This design was run with a modified .lib file in place of the original IHP SG13G2 PDK's. Gate delays, capacitances and power were changed (see the excerpt below), so these are not the results of the original IHP SG13G2. The PDK's .lef, .gds and wire RC files are unchanged.

**src/rtl/riscv_pkg.sv**
```systemverilog
// Shared RV32 constants and the fetch-stage state encoding.
package riscv_pkg;

    localparam int XLEN = 32;
    localparam logic [XLEN-1:0] RESET_PC_DEFAULT = 32'h0000_0000;

    typedef enum logic [1:0] {
        ST_IDLE = 2'd0,
        ST_REQ  = 2'd1,
        ST_WAIT = 2'd2,
        ST_HOLD = 2'd3
    } fetch_state_e;

    function automatic logic pc_aligned(input logic [XLEN-1:0] pc);
        return (pc[1:0] == 2'b00);
    endfunction

endpackage

```
**src/rtl/fetch_pc_unit.sv**
```systemverilog
// Instruction fetch PC sequencer: one outstanding imem request, redirect handling
// with kill of in-flight responses, and a held instruction slot toward decode.
module fetch_pc_unit
    import riscv_pkg::*;
#(
    parameter logic [XLEN-1:0] RESET_PC = RESET_PC_DEFAULT
) (
    input  logic            clk,
    input  logic            rst,
    input  logic            redirect_valid,
    input  logic [XLEN-1:0] redirect_pc,
    output logic            imem_req_valid,
    input  logic            imem_req_ready,
    output logic [XLEN-1:0] imem_req_addr,
    input  logic            imem_resp_valid,
    input  logic [XLEN-1:0] imem_resp_data,
    output logic            inst_valid,
    input  logic            inst_ready,
    output logic [XLEN-1:0] inst_data,
    output logic [XLEN-1:0] inst_pc,
    output logic            misaligned
);

    fetch_state_e    state_q, state_d;
    logic [XLEN-1:0] pc_q, pc_d;
    logic            kill_q, kill_d;
    logic [XLEN-1:0] inst_data_q, inst_data_d;
    logic [XLEN-1:0] inst_pc_q, inst_pc_d;
    logic            misaligned_q, misaligned_d;

    logic            redir_ok_s;
    logic            redir_bad_s;
    logic            req_fire_s;
    logic            inst_fire_s;
    logic [XLEN-1:0] pc_inc_s;

    assign redir_ok_s  = redirect_valid & pc_aligned(redirect_pc);
    assign redir_bad_s = redirect_valid & ~pc_aligned(redirect_pc);
    assign req_fire_s  = imem_req_valid & imem_req_ready;
    assign inst_fire_s = inst_valid & inst_ready;
    assign pc_inc_s    = pc_q + 32'd4;

    // State and datapath registers.
    always_ff @(posedge clk or posedge rst) begin
        if (rst) begin
            state_q      <= ST_IDLE;
            pc_q         <= RESET_PC;
            kill_q       <= 1'b0;
            inst_data_q  <= 32'h0000_0000;
            inst_pc_q    <= 32'h0000_0000;
            misaligned_q <= 1'b0;
        end else begin
            state_q      <= state_d;
            pc_q         <= pc_d;
            kill_q       <= kill_d;
            inst_data_q  <= inst_data_d;
            inst_pc_q    <= inst_pc_d;
            misaligned_q <= misaligned_d;
        end
    end

    // Next-state and next-datapath logic.
    always_comb begin
        state_d      = state_q;
        pc_d         = pc_q;
        kill_d       = kill_q;
        inst_data_d  = inst_data_q;
        inst_pc_d    = inst_pc_q;
        misaligned_d = redir_bad_s;
        unique case (state_q)
            ST_IDLE: begin
                state_d = ST_REQ;
            end
            ST_REQ: begin
                if (redir_ok_s) begin
                    pc_d = redirect_pc;
                end else begin
                    pc_d = pc_q;
                end
                // A redirect racing the handshake lets the old address out, so tag it dead.
                if (req_fire_s) begin
                    state_d = ST_WAIT;
                    kill_d  = redir_ok_s;
                end else begin
                    state_d = ST_REQ;
                end
            end
            ST_WAIT: begin
                if (imem_resp_valid) begin
                    kill_d = 1'b0;
                    if (!kill_q && !redir_ok_s) begin
                        inst_data_d = imem_resp_data;
                        inst_pc_d   = pc_q;
                        pc_d        = pc_inc_s;
                        state_d     = ST_HOLD;
                    end else begin
                        state_d = ST_REQ;
                    end
                end else if (redir_ok_s) begin
                    kill_d = 1'b1;
                end else begin
                    kill_d = kill_q;
                end
                if (redir_ok_s) begin
                    pc_d = redirect_pc;
                end else begin
                    pc_d = pc_d;
                end
            end
            ST_HOLD: begin
                if (redir_ok_s) begin
                    pc_d    = redirect_pc;
                    state_d = ST_REQ;
                end else if (inst_fire_s) begin
                    state_d = ST_REQ;
                end else begin
                    state_d = ST_HOLD;
                end
            end
            default: begin
                state_d = ST_IDLE;
            end
        endcase
    end

    // Output decode.
    always_comb begin
        imem_req_valid = 1'b0;
        inst_valid     = 1'b0;
        unique case (state_q)
            ST_REQ:  imem_req_valid = 1'b1;
            ST_HOLD: inst_valid     = ~redirect_valid;
            default: begin
                imem_req_valid = 1'b0;
                inst_valid     = 1'b0;
            end
        endcase
        imem_req_addr = pc_q;
        inst_data     = inst_data_q;
        inst_pc       = inst_pc_q;
        misaligned    = misaligned_q;
    end

endmodule

```
**config.mk**
```make
export PLATFORM = ihp-sg13g2
export DESIGN_NAME = fetch_pc_unit
export DESIGN_NICKNAME = d
export VERILOG_FILES = /design/src/rtl/riscv_pkg.sv /design/src/rtl/fetch_pc_unit.sv
export SDC_FILE = /design/constraint.sdc
export NUM_CORES = 1
export LEC_CHECK = 0
export BUFFER_PORTS_ARGS = -buffer_cell sg13g2_buf_1
export CAP_MARGIN = 10
export CORE_MARGIN = 18
export CORE_UTILIZATION = 45
export DETAILED_ROUTE_END_ITERATION = 10
export HOLD_SLACK_MARGIN = 0.12
export LIB_FILES = /design/modified/sg13g2_stdcell_typ_1p20V_25C.lib
export PLACE_DENSITY = 0.72
export REMOVE_ABC_BUFFERS = 1
export SYNTH_ARGS = -nofsm -noshare
export SYNTH_HDL_FRONTEND = slang
export SYNTH_SLANG_ARGS = --single-unit
```
**constraint.sdc**
```tcl
create_clock -name clk -period 2.54 [get_ports clk]
set_input_delay 0.127 -clock clk [delete_from_list [all_inputs] [get_ports clk]]
set_output_delay 0.127 -clock clk [all_outputs]
set_load 0.02 [all_outputs]
```
**ihp-sg13g2_excerpts/config.mk**
```make
# Excerpt of ihp-sg13g2/config.mk
# A value set with ?= is a default, which the design's own settings replace.
export DONT_USE_CELLS += \
sg13g2_lgcp_1 \
sg13g2_sighold \
sg13g2_slgcp_1 \
sg13g2_dfrbp_2
export IO_PLACER_V ?= Metal2
export IO_PLACER_H ?= Metal3
export CORE_MARGIN ?= 17.5
export PLACE_DENSITY ?= 0.65
export MIN_ROUTING_LAYER    ?= Metal2
export MAX_ROUTING_LAYER    ?= Metal5
```
**ihp-sg13g2_excerpts/tech.lef**
```lef
# Excerpt of ihp-sg13g2/lef/sg13g2_tech.lef
LAYER Metal2
  TYPE ROUTING ;
  DIRECTION VERTICAL ;
  PITCH 0.48 ;
  WIDTH 0.20 ;
END Metal2
LAYER Metal3
  TYPE ROUTING ;
  DIRECTION HORIZONTAL ;
  PITCH 0.42 ;
  WIDTH 0.20 ;
END Metal3
LAYER Metal4
  TYPE ROUTING ;
  DIRECTION VERTICAL ;
  PITCH 0.48 ;
  WIDTH 0.20 ;
END Metal4
LAYER Metal5
  TYPE ROUTING ;
  DIRECTION HORIZONTAL ;
  PITCH 0.42 ;
  WIDTH 0.20 ;
END Metal5
# Excerpt of ihp-sg13g2/lef/sg13g2_stdcell.lef
SITE CoreSite
  CLASS CORE ;
  SIZE 0.48 BY 3.78 ;
END CoreSite
```
**ihp-sg13g2_excerpts/setRC.tcl**
```tcl
# Excerpt of ihp-sg13g2/setRC.tcl
# kohm/um and pF/um, for estimates until the routed wires are extracted.
set_layer_rc -layer Metal2 -resistance 2.53519E-03 -capacitance 1.69121E-04
set_layer_rc -layer Metal3 -resistance 1.54329E-03 -capacitance 1.82832E-04
set_layer_rc -layer Metal4 -resistance 6.31424E-04 -capacitance 1.66454E-04
set_layer_rc -layer Metal5 -resistance 6.84051E-04 -capacitance 8.57431E-05
set_wire_rc -signal -resistance 2.07259E-03 -capacitance 1.73072E-04
set_wire_rc -clock -resistance 2.48603E-03 -capacitance 1.44812E-04
```
**ihp-sg13g2_excerpts/modified/cells.lib**
```liberty
/* modified .lib (not the original values) */
/* An excerpt, not the whole library; the values are the modified ones that the flow read. It holds,
   for a selection of cell families, the type with the most instances after synthesis of run 1. It
   also covers part of the worst setup path after layout of run 1. Delay tables are given for some
   arcs of that path, cut to the rows and columns near its slews and loads. Of an arc's conditions,
   only those that set its delay on the path are kept. The other tables are samples, cut to their
   first index points. Other cells, attributes and tables are omitted. */
/* /design/modified/sg13g2_stdcell_typ_1p20V_25C.lib (modified) */
library (sg13g2_stdcell_typ_1p20V_25C) {
  delay_model : table_lookup;
  capacitive_load_unit (1,pf);
  leakage_power_unit : "1pW";
  time_unit : "1ns";
  voltage_unit : "1V";
  nom_voltage : 1.2;
  power_lut_template (POWER_7x7ds1) {
    variable_1 : input_transition_time;
    variable_2 : total_output_net_capacitance;
  }
  lu_table_template (TIMING_DELAY_7x7ds1) {
    variable_1 : input_net_transition;
    variable_2 : total_output_net_capacitance;
  }
  power_lut_template (passive_POWER_7x1ds1) {
    variable_1 : input_transition_time;
  }
  cell (sg13g2_a21oi_1) {
    area : 9.072;
    cell_leakage_power : 73.2653;
    pin (Y) {
      direction : "output";
      function : "!((A1*A2)+B1)";
    }
    pin (A1) {
      direction : "input";
      capacitance : 0.00213988;
      rise_capacitance : 0.00212;
      fall_capacitance : 0.00215976;
    }
    pin (A2) {
      direction : "input";
      capacitance : 0.00216514;
      rise_capacitance : 0.00219803;
      fall_capacitance : 0.00213224;
    }
    pin (B1) {
      direction : "input";
      capacitance : 0.00204359;
      rise_capacitance : 0.00209365;
      fall_capacitance : 0.00199353;
    }
  }
  cell (sg13g2_a221oi_1) {
    area : 14.5152;
    pin (Y) {
      direction : "output";
      function : "!((A1*A2)+(B1*B2)+C1)";
      timing () {
        related_pin : "A2";
        timing_sense : negative_unate;
        timing_type : combinational;
        when : "(A1 * B1 * !B2 * !C1)";
        cell_rise (TIMING_DELAY_7x7ds1) {
          index_1 ("0.0186, 0.0966");
          index_2 ("0.001, 0.0234, 0.039");
          values ( \
            "0.0865933, 0.232344, 0.332522", \
            "0.108688, 0.255356, 0.355685" \
          );
        }
      }
    }
    pin (A1) {
      direction : "input";
      capacitance : 0.00210625;
      rise_capacitance : 0.00208829;
      fall_capacitance : 0.00212421;
    }
    pin (A2) {
      direction : "input";
      capacitance : 0.00213175;
      rise_capacitance : 0.00216604;
      fall_capacitance : 0.00209747;
    }
    pin (B1) {
      direction : "input";
      capacitance : 0.00207642;
      rise_capacitance : 0.00207051;
      fall_capacitance : 0.00208232;
    }
    pin (B2) {
      direction : "input";
      capacitance : 0.00214462;
      rise_capacitance : 0.00219053;
      fall_capacitance : 0.00209872;
    }
    pin (C1) {
      direction : "input";
      capacitance : 0.00202769;
      rise_capacitance : 0.00208269;
      fall_capacitance : 0.00197269;
    }
  }
  cell (sg13g2_and2_1) {
    area : 9.072;
    cell_leakage_power : 68.805;
    pin (X) {
      direction : "output";
      function : "(A*B)";
      timing () {
        related_pin : "A";
        timing_sense : positive_unate;
        timing_type : combinational;
        cell_rise (TIMING_DELAY_7x7ds1) {
          index_1 ("0.0186, 0.0966");
          index_2 ("0.001, 0.0234, 0.039");
          values ( \
            "0.0550269, 0.112118, 0.148392", \
            "0.0817444, 0.139643, 0.175854" \
          );
        }
      }
    }
    pin (A) {
      direction : "input";
      capacitance : 0.0022883;
      rise_capacitance : 0.00228993;
      fall_capacitance : 0.00228667;
    }
    pin (B) {
      direction : "input";
      capacitance : 0.00228251;
      rise_capacitance : 0.00233055;
      fall_capacitance : 0.00223447;
    }
  }
  cell (sg13g2_buf_1) {
    area : 7.2576;
    cell_leakage_power : 82.7377;
    pin (X) {
      direction : "output";
      function : "A";
      timing () {
        related_pin : "A";
        timing_sense : positive_unate;
        timing_type : combinational;
        cell_rise (TIMING_DELAY_7x7ds1) {
          index_1 ("0.0186, 0.0966");
          index_2 ("0.001, 0.0234, 0.039");
          values ( \
            "0.0442338, 0.10263, 0.141413", \
            "0.0738471, 0.132813, 0.171659" \
          );
        }
      }
    }
    pin (A) {
      direction : "input";
      capacitance : 0.00233129;
      rise_capacitance : 0.00236151;
      fall_capacitance : 0.00230107;
    }
  }
  cell (sg13g2_dfrbpq_1) {
    area : 48.9888;
    cell_leakage_power : 336.941;
    pin (Q) {
      direction : "output";
      function : "IQ";
      timing () {
        related_pin : "CLK";
        timing_sense : non_unate;
        timing_type : rising_edge;
        cell_rise (TIMING_DELAY_7x7ds1) {
          index_1 ("0.0186, 0.0966");
          index_2 ("0.001, 0.0234, 0.039");
          values ( \
            "0.190701, 0.270298, 0.323144", \
            "0.236537, 0.316836, 0.369823" \
          );
        }
      }
    }
    pin (CLK) {
      direction : "input";
      capacitance : 0.00221574;
      rise_capacitance : 0.00237548;
      fall_capacitance : 0.00202938;
      internal_power () {
        rise_power (passive_POWER_7x1ds1) {
          index_1 ("0.0186, 0.0966");
          values ( \
            "0.0102735, 0.00991427" \
          );
        }
      }
    }
    pin (D) {
      direction : "input";
      capacitance : 0.0011357;
      rise_capacitance : 0.00112762;
      fall_capacitance : 0.00114378;
    }
    pin (RESET_B) {
      direction : "input";
      capacitance : 0.00406933;
      rise_capacitance : 0.00407727;
      fall_capacitance : 0.0040627;
    }
    ff (IQ,IQN) {
      clear : "RESET_B'";
      clocked_on : "CLK";
      next_state : "D";
    }
  }
  cell (sg13g2_inv_1) {
    area : 5.4432;
    cell_leakage_power : 30.2415;
    pin (Y) {
      direction : "output";
      function : "!(A)";
      timing () {
        related_pin : "A";
        timing_sense : negative_unate;
        timing_type : combinational;
        cell_rise (TIMING_DELAY_7x7ds1) {
          index_1 ("0.0186, 0.0966, 0.174");
          index_2 ("0.001, 0.0234");
          values ( \
            "0.0187139, 0.0772562", \
            "0.0362484, 0.115915", \
            "0.045008, 0.146537" \
          );
        }
      }
    }
    pin (A) {
      direction : "input";
      capacitance : 0.00309685;
      rise_capacitance : 0.00315274;
      fall_capacitance : 0.00304097;
    }
  }
  cell (sg13g2_mux2_1) {
    area : 18.144;
    cell_leakage_power : 100.999;
    pin (X) {
      direction : "output";
      function : "(!S*A0)+(S*A1)";
      timing () {
        related_pin : "A0";
        timing_sense : positive_unate;
        timing_type : combinational;
        cell_rise (TIMING_DELAY_7x7ds1) {
          index_1 ("0.0186, 0.0966, 0.174");
          index_2 ("0.001, 0.0234");
          values ( \
            "0.0645429, 0.122237", \
            "0.0935559, 0.151521", \
            "0.113299, 0.171994" \
          );
        }
      }
      internal_power () {
        related_pin : "S";
        rise_power (POWER_7x7ds1) {
          index_1 ("0.0186, 0.0966, 0.174");
          index_2 ("0.001, 0.0234");
          values ( \
            "0.00717065, 0.00747132", \
            "0.00709849, 0.00738392", \
            "0.00707384, 0.00730334" \
          );
        }
      }
    }
    pin (A0) {
      direction : "input";
      capacitance : 0.00266933;
      rise_capacitance : 0.00271009;
      fall_capacitance : 0.00262856;
    }
    pin (A1) {
      direction : "input";
      capacitance : 0.00276923;
      rise_capacitance : 0.00280982;
      fall_capacitance : 0.00272863;
    }
    pin (S) {
      direction : "input";
      capacitance : 0.0048483;
      rise_capacitance : 0.00489273;
      fall_capacitance : 0.00480387;
    }
  }
  cell (sg13g2_nand3_1) {
    area : 9.072;
    cell_leakage_power : 35.7458;
    pin (Y) {
      direction : "output";
      function : "!(A*B*C)";
    }
    pin (A) {
      direction : "input";
      capacitance : 0.00236141;
      rise_capacitance : 0.00239091;
      fall_capacitance : 0.00233192;
    }
    pin (B) {
      direction : "input";
      capacitance : 0.00246778;
      rise_capacitance : 0.00255423;
      fall_capacitance : 0.00238134;
    }
    pin (C) {
      direction : "input";
      capacitance : 0.00244292;
      rise_capacitance : 0.00254221;
      fall_capacitance : 0.00234363;
    }
  }
  cell (sg13g2_nand4_1) {
    area : 10.8864;
    pin (Y) {
      direction : "output";
      function : "!(A*B*C*D)";
      timing () {
        related_pin : "B";
        timing_sense : negative_unate;
        timing_type : combinational;
        cell_fall (TIMING_DELAY_7x7ds1) {
          index_1 ("0.0966, 0.174, 0.3294");
          index_2 ("0.0234, 0.039, 0.0648");
          values ( \
            "0.300911, 0.43245, 0.649799", \
            "0.333407, 0.465913, 0.683091", \
            "0.392506, 0.530543, 0.750234" \
          );
        }
      }
    }
    pin (A) {
      direction : "input";
      capacitance : 0.00235424;
      rise_capacitance : 0.00238003;
      fall_capacitance : 0.00232846;
    }
    pin (B) {
      direction : "input";
      capacitance : 0.00246848;
      rise_capacitance : 0.00254772;
      fall_capacitance : 0.00238923;
    }
    pin (C) {
      direction : "input";
      capacitance : 0.00248384;
      rise_capacitance : 0.0025735;
      fall_capacitance : 0.00239417;
    }
    pin (D) {
      direction : "input";
      capacitance : 0.00245946;
      rise_capacitance : 0.00255944;
      fall_capacitance : 0.00235948;
    }
  }
  cell (sg13g2_nor2_1) {
    area : 7.2576;
    cell_leakage_power : 49.7541;
    pin (Y) {
      direction : "output";
      function : "!(A+B)";
    }
    pin (A) {
      direction : "input";
      capacitance : 0.00307109;
      rise_capacitance : 0.0030423;
      fall_capacitance : 0.00309987;
    }
    pin (B) {
      direction : "input";
      capacitance : 0.00294825;
      rise_capacitance : 0.0030227;
      fall_capacitance : 0.00287379;
    }
  }
  cell (sg13g2_nor3_1) {
    area : 9.072;
    pin (Y) {
      direction : "output";
      function : "!(A+B+C)";
      timing () {
        related_pin : "B";
        timing_sense : negative_unate;
        timing_type : combinational;
        cell_rise (TIMING_DELAY_7x7ds1) {
          index_1 ("0.0186, 0.0966, 0.174");
          index_2 ("0.001, 0.0234, 0.039");
          values ( \
            "0.0563498, 0.21343, 0.321474", \
            "0.0762215, 0.236126, 0.344461", \
            "0.0888142, 0.256855, 0.365253" \
          );
        }
      }
    }
    pin (A) {
      direction : "input";
      capacitance : 0.00304109;
      rise_capacitance : 0.00299983;
      fall_capacitance : 0.00308234;
    }
    pin (B) {
      direction : "input";
      capacitance : 0.00305248;
      rise_capacitance : 0.00304278;
      fall_capacitance : 0.0030622;
    }
    pin (C) {
      direction : "input";
      capacitance : 0.00292775;
      rise_capacitance : 0.00300594;
      fall_capacitance : 0.00284955;
    }
  }
  cell (sg13g2_o21ai_1) {
    area : 9.072;
    cell_leakage_power : 77.2504;
    pin (Y) {
      direction : "output";
      function : "!((A1+A2)*B1)";
      timing () {
        related_pin : "A2";
        timing_sense : negative_unate;
        timing_type : combinational;
        cell_fall (TIMING_DELAY_7x7ds1) {
          index_1 ("0.0966, 0.174, 0.3294");
          index_2 ("0.001, 0.0234");
          values ( \
            "0.058186, 0.156929", \
            "0.0700023, 0.183816", \
            "0.0839807, 0.227114" \
          );
        }
      }
      internal_power () {
        related_pin : "B1";
        rise_power (POWER_7x7ds1) {
          index_1 ("0.0186, 0.0966");
          index_2 ("0.001, 0.0234, 0.039");
          values ( \
            "0.00167436, 0.0021821, 0.00217457", \
            "0.00152273, 0.00194875, 0.00198728" \
          );
        }
      }
    }
    pin (A1) {
      direction : "input";
      capacitance : 0.0028321;
      rise_capacitance : 0.00290991;
      fall_capacitance : 0.00275429;
    }
    pin (A2) {
      direction : "input";
      capacitance : 0.0028061;
      rise_capacitance : 0.00296313;
      fall_capacitance : 0.00264907;
    }
    pin (B1) {
      direction : "input";
      capacitance : 0.00269609;
      rise_capacitance : 0.00277168;
      fall_capacitance : 0.0026205;
    }
  }
  cell (sg13g2_or4_1) {
    area : 14.5152;
    cell_leakage_power : 50.8847;
    pin (X) {
      direction : "output";
      function : "(A+B+C+D)";
      timing () {
        related_pin : "A";
        timing_sense : positive_unate;
        timing_type : combinational;
        cell_fall (TIMING_DELAY_7x7ds1) {
          index_1 ("0.0966, 0.174, 0.3294");
          index_2 ("0.0234, 0.039, 0.0648");
          values ( \
            "0.272505, 0.310527, 0.36673", \
            "0.290264, 0.327965, 0.384734", \
            "0.317864, 0.356222, 0.413277" \
          );
        }
      }
    }
    pin (A) {
      direction : "input";
      capacitance : 0.00199264;
      rise_capacitance : 0.00200279;
      fall_capacitance : 0.0019825;
    }
    pin (B) {
      direction : "input";
      capacitance : 0.00192281;
      rise_capacitance : 0.00194983;
      fall_capacitance : 0.00189579;
    }
    pin (C) {
      direction : "input";
      capacitance : 0.00189758;
      rise_capacitance : 0.00193683;
      fall_capacitance : 0.00185833;
    }
    pin (D) {
      direction : "input";
      capacitance : 0.00183436;
      rise_capacitance : 0.00191466;
      fall_capacitance : 0.00175407;
    }
  }
}
```
The following results are with the modified .lib, not the original.
Word-level counts from Yosys, hierarchy flattened
Cells that the tools add are included.
Word-level totals
  bits in registers: 100
  output and inout port bits: 99
  logic and storage cells: 49
Cells by class
  reduce and logical (&&, ||, !) cells: 11
  bitwise gates (word level): 6
  equality and inequality tests: 8
  mux-type cells: 17
  add/subtract/negate cells: 1
Operator list (number)
  $mux 32: 4
  $pmux 32 s2: 1
  $add 32x3->32 const B: 1
  $mux 2: 5
  $pmux 2 s4: 1
  $ne 3x3->1 const B: 2
  $reduce_and 3->1: 2
  $mux 1: 5
  $and 1x1->1: 4
  $eq 2x2->1 const B: 2
  $logic_not 2->1: 2
  $ne 2x2->1 const B: 2
  $reduce_and 4->1: 1
  $reduce_bool 2->1: 2
  $eq 2x1->1 const B: 1
  $logic_not 1->1: 2
  $ne 2x1->1 const B: 1
  $not 1->1: 2
  $pmux 1 s2: 1
  $reduce_or 2->1: 1
  $logic_and 1x1->1: 1

Depth between registers and ports, before layout
Gate-level depths: netlist of run 1.
  word-level depth: 8
  gate-level depth with buffers: 9
  mapped depth without buffers: 5

Worst setup path after synthesis of run 1
Ideal clock, no wire load.
  kind: register -> register
  start point: reg pc_q[11] (netlist: imem_req_addr[11])
  end point: reg pc_q[29] (netlist: imem_req_addr[29])
  stages on the path, launching flop included: 7
  path slack: 1.223 ns
  arrival time: 1.159 ns
  path buffers: 1
  setup time: 0.158 ns
  cells stage by stage: dfrbpq_1 -> nand4_1 -> or4_1 -> buf_4 -> nor4_2 -> nand3_1 -> a221oi_1
On the way
  word-level cells in the longest chain between the ends: 5
RTL lines
  start, declared: RTL line fetch_pc_unit.sv:25  | logic [XLEN-1:0] pc_q, pc_d;
  start signal, assigned: RTL line fetch_pc_unit.sv:54  | pc_q <= pc_d;
  $add 32x3->32: RTL line fetch_pc_unit.sv:41  | assign pc_inc_s = pc_q + 32'd4;
  $mux 32: RTL line fetch_pc_unit.sv:91  | if (!kill_q && !redir_ok_s) begin
  $mux 32: RTL line fetch_pc_unit.sv:89  | if (imem_resp_valid) begin
  $mux 32: RTL line fetch_pc_unit.sv:104  | if (redir_ok_s) begin
  $pmux 32 s2: RTL line fetch_pc_unit.sv:70  | unique case (state_q)
Every way passes these cells. The select of a mux whose other input is x is not followed.
A chain may end at the register's enable or synchronous reset.

Final worst setup path of run 1
  start point: reg pc_q[11] (netlist: imem_req_addr[11])
  end point: reg pc_q[26] (netlist: imem_req_addr[26])
Same word-level chain as after synthesis.

Cells and area after synthesis of run 1, for the excerpt's cell types
Instances and area
  dfrbpq_1: number 100, total area 4898.9 um^2
  mux2_1: number 64, total area 1161.2 um^2
  o21ai_1: number 37, total area 335.7 um^2
  a21oi_1: number 32, total area 290.3 um^2
  nor2_1: number 21, total area 152.4 um^2
  buf_1: number 20, total area 145.2 um^2
  inv_1: number 19, total area 103.4 um^2
  nand3_1: number 16, total area 145.2 um^2
  nor3_1: number 14, total area 127.0 um^2
  nand4_1: number 10, total area 108.9 um^2
  a221oi_1: number 5, total area 72.6 um^2
  and2_1: number 5, total area 45.4 um^2
  or4_1: number 2, total area 29.0 um^2
  other types (15): number 84, total area 906.8 um^2
  all cells: number 429, total area 8521.9 um^2

Worst setup path after layout of run 1, arc by arc
Extracted parasitics: loads include the wires, and delays are computed at the effective capacitance, not at the whole load.
Launch
  kind: register -> register
  clock arrival at the launching flip-flop: 0.2952 ns
Arc by arc
  dfrbpq_1: pins CLK->Q, edges rise->rise, input wire delay 0.0000 ns, input slew 0.0306 ns, fanout 7, load capacitance 0.0271 pF, arc delay 0.2899 ns
  nand4_1: pins B->Y, edges rise->fall, input wire delay 0.0002 ns, input slew 0.1410 ns, fanout 4, load capacitance 0.0250 pF, arc delay 0.3329 ns
  or4_1: pins A->X, edges fall->fall, input wire delay 0.0006 ns, input slew 0.3224 ns, fanout 7, load capacitance 0.0370 pF, arc delay 0.3495 ns
  nor3_1: pins B->Y, edges fall->rise, input wire delay 0.0005 ns, input slew 0.1328 ns, fanout 4, load capacitance 0.0161 pF, arc delay 0.1925 ns
  o21ai_1: pins A2->Y, edges rise->fall, input wire delay 0.0002 ns, input slew 0.2020 ns, fanout 1, load capacitance 0.0040 pF, arc delay 0.0886 ns
  a221oi_1: pins A2->Y, edges fall->rise, input wire delay 0.0000 ns, input slew 0.0518 ns, fanout 1, load capacitance 0.0054 pF, arc delay 0.1249 ns
End of the path
  arrival time: 1.6751 ns
  data required time: 2.6674 ns
  path slack: 0.9922 ns

The following results are with the modified .lib, not the original.
==> impl_summary.md, run 1 <==
Outcome
The run finished, with violations left. The final reports fail on fanout limit.

Worst setup path
The critical path endpoint category is a flop. STA classifies the critical path startpoint as a flop. The critical path starts at imem_req_addr[11]$_DFFE_PP0P_. In this run the critical register-to-register path is launched from imem_req_addr[11]$_DFFE_PP0P_.

The data arrival time at the worst-slack endpoint is 1680 ps. By startpoint and endpoint, the worst setup path is classified as flop to flop. The highest net fanout along the worst path is 7. The worst endpoint required time is 2670 ps.

Placement
The routability congestion estimate from global placement is 0.579. The HPWL after detailed placement is 15400 um. The worst-case setup slack after placement is 1050 ps.

The number of cells in the design after placement is 612. The count of buffers inserted at the top-level ports is 168.

Routing
The Metal3 wire length is 9760 um. The routed wire length on Metal4 is 411 um. After detailed routing, the number of vias per cell comes to 6.06. In the routed design, unresolved DRC markers number 0. The detail route stage leaves a number of antenna-violating nets equal to 0. For this block, the initial DRC count from the detailed router was 251. After detailed routing, the total wire length is 20700 um. After detailed routing, the average wire length per cell comes to 29.1 um. The total number of vias is 4310.

The total routed wire length on the Metal2 layer is 10600 um. The first TritonRoute pass finished after 4 iterations.

Cells and area
The total area of sequential cells is 4900 um2. The number of fill cells in the layout is 936. The fraction of layout instances using a drive strength above 1 is 0.0338.

The area overhead of the layout relative to synthesis is 34.2%. The antenna cell count is 0. The area occupied by multi-input gates is 3240 um2. The number of standard cells in the layout, taps in and fillers out is 711. Measured on the finished design, the core utilization comes to 0.612. For this run, the post-layout net count is 771.

Min path
The min-delay analysis places its worst path in the category primary input to asynchronous set/reset pin.

Timing
The slack of the critical path is 992 ps. The part of the cycle the worst path needs is 0.609. For this run, the top clock speed supported by timing is 646 MHz. The worst-case clock skew is 5.38 ps. The count of final setup violators is 0. The number of max-fanout violations in the final report is 1. For the pin with the worst max-slew slack, the measured transition is 322 ps. Setup repair after global routing left no endpoint under its margin. Setup total negative slack on the finished layout was measured at 0 ps. The hold violation count in the final report came to 0. The max-slew violation total from the final report came to 0.

The tightest slew margin relative to the limit is 0.871. After layout, the minimum clock period comes to 1550 ps.

Clock network
The number of post-CTS setup repair buffers is 0. The source-to-sink clock delay at the later pin of the worst-skew pair is 300 ps. The H-tree level count is 4. The clock-pin slew of the registers on the worst-case setup and hold paths is 30 ps. TritonCTS built the clock tree. The quantity of gates resized following cts is 0. Buffers inserted to repair hold after CTS numbered 70.

CTS placed an instance of sg13g2_buf_4 at the clock tree root. CTS saw 100 sinks. The maximum count of clock buffers along a single path is 2. The TritonCTS buffer count is 17.

Power and ir drop
The power per cell area is 531 nW/um2. Of the total power, registers draw 0.537. The internal power consumption is 0.00421 W. The analysis attributes to cell leakage a power of 292 nW. The switching power total is 0.00186 W. The overall power is 0.00607 W. The share of total power dissipated in combinational logic is 0.313. The clock network power share is 0.149.

Of the total power, the share spent switching nets is 0.306. The worst-case IR drop observed on VDD is 5.44 mV.

Synth
The top flip-flop cell by instance count after synthesis is sg13g2_dfrbpq_1. The count of distinct cell types in the synthesized netlist is 28. In this run the cell area of the synthesized design comes to 8520 um2. A synthesized cell averages 19.9 um2. For this run, the register share of the synthesized area comes to 0.575. Counting flops and latches in the post-synthesis netlist gives 100. Synthesis produced 429 cells. For this run, the number of Yosys warnings is 1.

Global route
The global-route wire length before repair is 32200 um. In the global route stage, overall resource usage came out at 0.0922. The number of antenna violations at the first check in global routing was 0.

Entering global routing, the biggest net connects 17 pins. The remaining global-route overflow is 0. The via count of the first global-routing pass is 4467.

Run
Across the run, the number of max-cap violations was 0.

Floorplan
The area of the placeable core is 18700 um2. Row generation in the floorplan step produced 36 rows. For this configuration, the core starts out at a cell density of 0.456.

From left edge to right edge, the die measures 174 um. Pin placement for this block handled 169 I/O pins. The die is 174 um tall. The number of tap cells added at floorplan is 0. The die footprint is 30100 um2.
-- layout by cell type, fill, tap and decap left out, types with 6 or more instances in the layout --
cell / netlist / layout
sg13g2_mux2_1: 64 / 64
sg13g2_inv_1: 19 / 19
sg13g2_nand2b_1: 7 / 7
sg13g2_nand4_1: 10 / 10
sg13g2_nand3_1: 16 / 16
sg13g2_a21oi_1: 32 / 32
sg13g2_buf_8: 0 / 16
sg13g2_dlygate4sd3_1: 0 / 70
sg13g2_nor4_1: 8 / 8
sg13g2_o21ai_1: 37 / 37
sg13g2_buf_1: 20 / 228
sg13g2_nor2b_1: 6 / 6
sg13g2_a22oi_1: 10 / 10
sg13g2_nand2_1: 16 / 16
sg13g2_dfrbpq_1: 100 / 100
sg13g2_nor2_1: 21 / 21
sg13g2_nor3_1: 14 / 14
-- cells by family after synthesis --
logic type             count (synthesis)  share of synthesized area
AND/OR/NAND/NOR                      122                      0.139
flip-flops                           100                      0.575
AO/OA/AOI/OAI                         89                      0.102
multiplexers                          65                      0.139
buffers and inverters                 53                     0.0454
-- final timing paths --
kind	to	slack [ps]	cells past startpoint
worst max-delay path	imem_req_addr[26]$_DFFE_PP0P_	990	5
worst min-delay path	inst_data[11]$_DFFE_PP0P_	180	2
worst max register to register	imem_req_addr[26]$_DFFE_PP0P_	990	5
worst min register to register	imem_req_addr[1]$_DFFE_PP0P_	320	1
max in group asynchronous	imem_req_addr[5]$_DFFE_PP0P_	1620	6
min in group clk	state_q[1]$_DFFE_PP0P_	230	5
-- sequential cells by signal (all words and copies together) (netlist names) --
signal / cells
inst_pc: 32
inst_data: 32
imem_req_addr: 32
state_q: 2
misaligned: 1
kill_q: 1
-- stage by stage --
stage	hold WS [ps]	area, um2
after floorplan	212	8240
after global placement	280	9820
after detailed placement	282	9820
after CTS	153	11400
after global routing	158	11400
final	184	11400
-- Yosys cell counts, types with 6 or more instances --
library cell	number	share of area
sg13g2_nor4_1	8	0.010
sg13g2_mux2_1	64	0.14
sg13g2_inv_1	19	0.012
sg13g2_nand2_1	16	0.014
sg13g2_buf_2	12	0.013
sg13g2_a21oi_1	32	0.034
sg13g2_nand2b_1	7	0.0075
sg13g2_dfrbpq_1	100	0.57
sg13g2_nand4_1	10	0.013
sg13g2_o21ai_1	37	0.039
sg13g2_buf_1	20	0.017
sg13g2_nor3_1	14	0.015
sg13g2_a22oi_1	10	0.013
sg13g2_nor2_1	21	0.018
sg13g2_nand3_1	16	0.017
sg13g2_nor2b_1	6	0.0064
-- critical path, cell delays in order, from the launching register on --
cell	delay [ps]
sg13g2_dfrbpq_1	290
sg13g2_nand4_1	330
sg13g2_or4_1	350
sg13g2_nor3_1	190
sg13g2_o21ai_1	90
sg13g2_a221oi_1	120
-- routing by layer --
metal,global-route usage,up-vias,share of wire
Metal1,-,2173,-
Metal2,0.228,2053,0.51
Metal3,0.150,84,0.47
Metal4,0,0,0.020
Metal5,0,-,0
-- area by class of cell --
class / instances / share of cell area
Multi-Input combinational cell: 276 / 0.283
Inverter: 19 / 0.00904
Sequential cell: 100 / 0.428
Clock buffer: 29 / 0.0419
Timing Repair Buffer: 287 / 0.238
-- power groups by stage --
stage	clock [W]	combinational, W	sequential (W)
floorplan	0	0.000739	0.00359
global placement	0	0.00178	0.00323
CTS	0.000922	0.00190	0.00325
finish	0.000907	0.00190	0.00326
global route	0.000978	0.00208	0.00334
detailed placement	0	0.00181	0.00326
Note: power is estimated with default switching activity, not from simulation.
==> inputs of run 2 (changes only) <==
Clock period 2.54 ns to 1.55 ns, I/O delays scaled along.
The following results are with the modified .lib, not the original.
==> run 2 against run 1 <==
  * The run still ends with fanout limit unresolved
  * Global-route usage increased by 0.29 points
  * Total power increased by 66%
  * Die area unchanged
  * Clock skew about the same
  * First-iteration DRC count increased by 6.8%
  * Largest power group unchanged
==> impl_summary.md, run 2 (synthesized netlist as in run 1, its figures left out) <==
Worst setup path
At the worst endpoint, the required time is 1710 ps. Grouping stages by cell kind, the critical path spends the most delay in simple AND/OR/NAND/NOR gates. The critical path runs through a total of 5 cells. The worst register-to-register path has a setup slack of 140 ps.

The critical setup path kind is flop to flop. On the worst path, the slowest cell contributes a delay of 330 ps. The highest net fanout along the worst path is 7. The slowest stage cell on the critical path is sg13g2_or4_1.

The critical path starts at imem_req_addr[11]$_DFFE_PP0P_. The critical path endpoint category is a flop. The worst register-to-register path begins at imem_req_addr[11]$_DFFE_PP0P_. The buffers plus inverters on the worst setup path is 0. The critical path ends at imem_req_addr[27]$_DFFE_PP0P_. In this run the critical register-to-register path is captured at imem_req_addr[27]$_DFFE_PP0P_. Data on the critical path arrives at its endpoint at 1570 ps. The signal on the critical path passes through nand4_1, or4_1, nor3_1, and4_1, nor4_2. The worst setup path is launched from a flop. The number of cells traversed by the worst register-to-register path is 5.

Power and ir drop
The worst ir drop on vdd is 5.76 mV. The portion of total power attributed to combinational logic is 0.324. Of the total power, the clock network draws 0.148. The sequential fraction of design power is 0.528. The overall power is 0.0101 W.

The power per cell area is 868 nW/um2. Of the total power, the share spent switching nets is 0.309. In this run the static leakage power is 289 nW.

The internal power of the cells totals 0.00699 W. The switching power total is 0.00312 W.

Placement
The half-perimeter wire length after detailed placement is 15800 um. Timing analysis after detailed placement gives a worst setup slack of 180 ps. The count of buffers added on input and output ports is 168. The routability congestion estimate from global placement is 0.586.

Global route
The number of antenna violations at the first check in global routing is 0. For this run, the total global-route usage over all layers was measured as 0.0951. The pin count of the biggest net entering global routing is 17. The via count of the first global-routing pass is 4479.

The global-route wire length before repair is 32800 um. The remaining global-route overflow is 0.

Floorplan
The area of the placeable core is 18700 um2. Across the placement rows, the number of tap cells is 0. The die footprint is 30100 um2. Measured along the y axis, the die boundary spans 174 um. The initial utilization of the core area, before any placement, comes to 0.456. The number of standard-cell rows in the floorplan is 36.

During I/O placement, the number of pins put on the boundary was 169. The floorplan step set the die width to 174 um.

Routing
For this block, the via count after detailed routing is 4396. The post-detailed-route count of antenna-violating nets is 0. Wires add up to 21500 um.

The via density per instance is 6.01. Dividing the detail-routed wire length by the instance count gives 29.4 um. The number of iterations in the first detailed-routing pass is 4.

The detailed router finished its first iteration with 268 violations. The post-route DRC violation count is 0.

Timing
The tightest slew margin relative to the limit is 0.873. The max-slew violation total from the final report is 0. The minimum period implied by the final worst setup slack is 1410 ps.

The slew at the pin closest to its max-slew limit is 318 ps. Setup repair after global routing left no endpoint under its margin. The part of the cycle the worst path needs is 0.911.

The number of max-fanout violations in the final report is 1. Clock skew on the completed layout was measured at 5.26 ps. Static timing analysis puts the maximum clock frequency at 708 MHz.

The hold violation count in the final report came to 0. Setup violations remaining at the end of the flow were counted as 0. Setup slack closes at 137 ps.

Clock network
The H-tree generated during clock tree synthesis spans 4 levels. After clock tree synthesis, the setup repair step added 0 buffers. The source-to-sink clock delay at the later pin of the worst-skew pair is 300 ps.

The clock-pin slew of the registers on the worst-case setup and hold paths is 30 ps. The number of clock sinks is 100. TritonCTS built the clock tree. The tree is rooted in a sg13g2_buf_4. The maximum count of clock buffers along a single path is 2.

In this run, CTS created clock tree buffers numbering 17.

Cells and area
Leaving out fill and tap cells, the most frequent cells in the layout are sg13g2_buf_1, sg13g2_dfrbpq_1, sg13g2_dlygate4sd3_1. In the final layout, the share of cells above drive strength 1 is 0.0465. The antenna cell count is 0. The library cell used most frequently in the layout, excluding fill and tap cells, is sg13g2_buf_1. The number of nets in the finished design is 791. The layout has 907 filler cells. Compared with the post-synthesis result, the final layout area differs by 36.5%.

Outcome
The checks that failed: fanout limit. The flow ran to the end, but the final reports show violations.

Min path
In this run the worst hold path is classified as primary input to flop. The worst hold path passes through 5 cells.

Run
The max-cap violation count is 0.
==> run 2: changes by cell type in the layout (fill, tap and decap cells not counted), sizes merged <==
cell / change
dlygate4sd3: +2
buf: +18
==> run 2: worst register-to-register path, delay by kind of cell (launching register included) <==
family	cells	stage delay (ps)
AND/OR/NAND/NOR	5	990
flip-flops	1	290
==> run 2: worst min-delay path by stage <==
stage / startpoint / endpoint / slack [ps]
final: redirect_pc[1] / state_q[1]$_DFFE_PP0P_ / 150
after CTS: redirect_pc[1] / state_q[1]$_DFFE_PP0P_ / 140
after global placement: redirect_pc[4] / imem_req_addr[4]$_DFFE_PP0P_ / 230
after detailed placement: redirect_pc[29] / imem_req_addr[29]$_DFFE_PP0P_ / 230
after global routing: redirect_pc[1] / state_q[1]$_DFFE_PP0P_ / 180
after floorplan: redirect_valid / misaligned$_DFF_PP0_ / 160
==> run 2: routing by layer <==
metal   wire length, um  vias to the layer above  GRT usage
Metal1                -                     2213          -
Metal2            11000                     2062      0.239
Metal3             9840                      117      0.150
Metal4              667                        4    0.00164
Metal5               24                        -          0
==> run 2: per-stage QoR <==
stage	hold slack (ps)	instance area, um2	setup TNS, ps	utilization	instances
finish	149	11600	0	0.623	731
global route	183	11600	0	0.623	731
CTS	145	11600	0	0.623	731
detailed placement	230	9980	0	0.534	630
global placement	230	9980	0	0.534	630
floorplan	163	8240	-76560	-	395
==> run 2: area by class of cell <==
cell class              count  area [um2]  share of cell area
repair buffers            307        2910               0.250
clock buffers              29         479              0.0412
inverters                  19         103             0.00889
multi-input cells         276        3240               0.278
flip-flops and latches    100        4900               0.421
==> run 2: timing repair <==
item / 4_1_cts / 5_1_grt
hold buffers: 72 / 0
endpoints found under the hold margin: 66 / 0
endpoints found under the setup margin: 0 / 1
resized for setup: 0 / 1
==> run 2: power groups by stage <==
stage / combinational (W) / clock [W] / sequential, W
after detailed placement: 0.00309 / 0 / 0.00533
after global routing: 0.00357 / 0.00161 / 0.00544
after floorplan: 0.00121 / 0 / 0.00588
final: 0.00327 / 0.00149 / 0.00534
after CTS: 0.00326 / 0.00151 / 0.00530
after global placement: 0.00303 / 0 / 0.00528
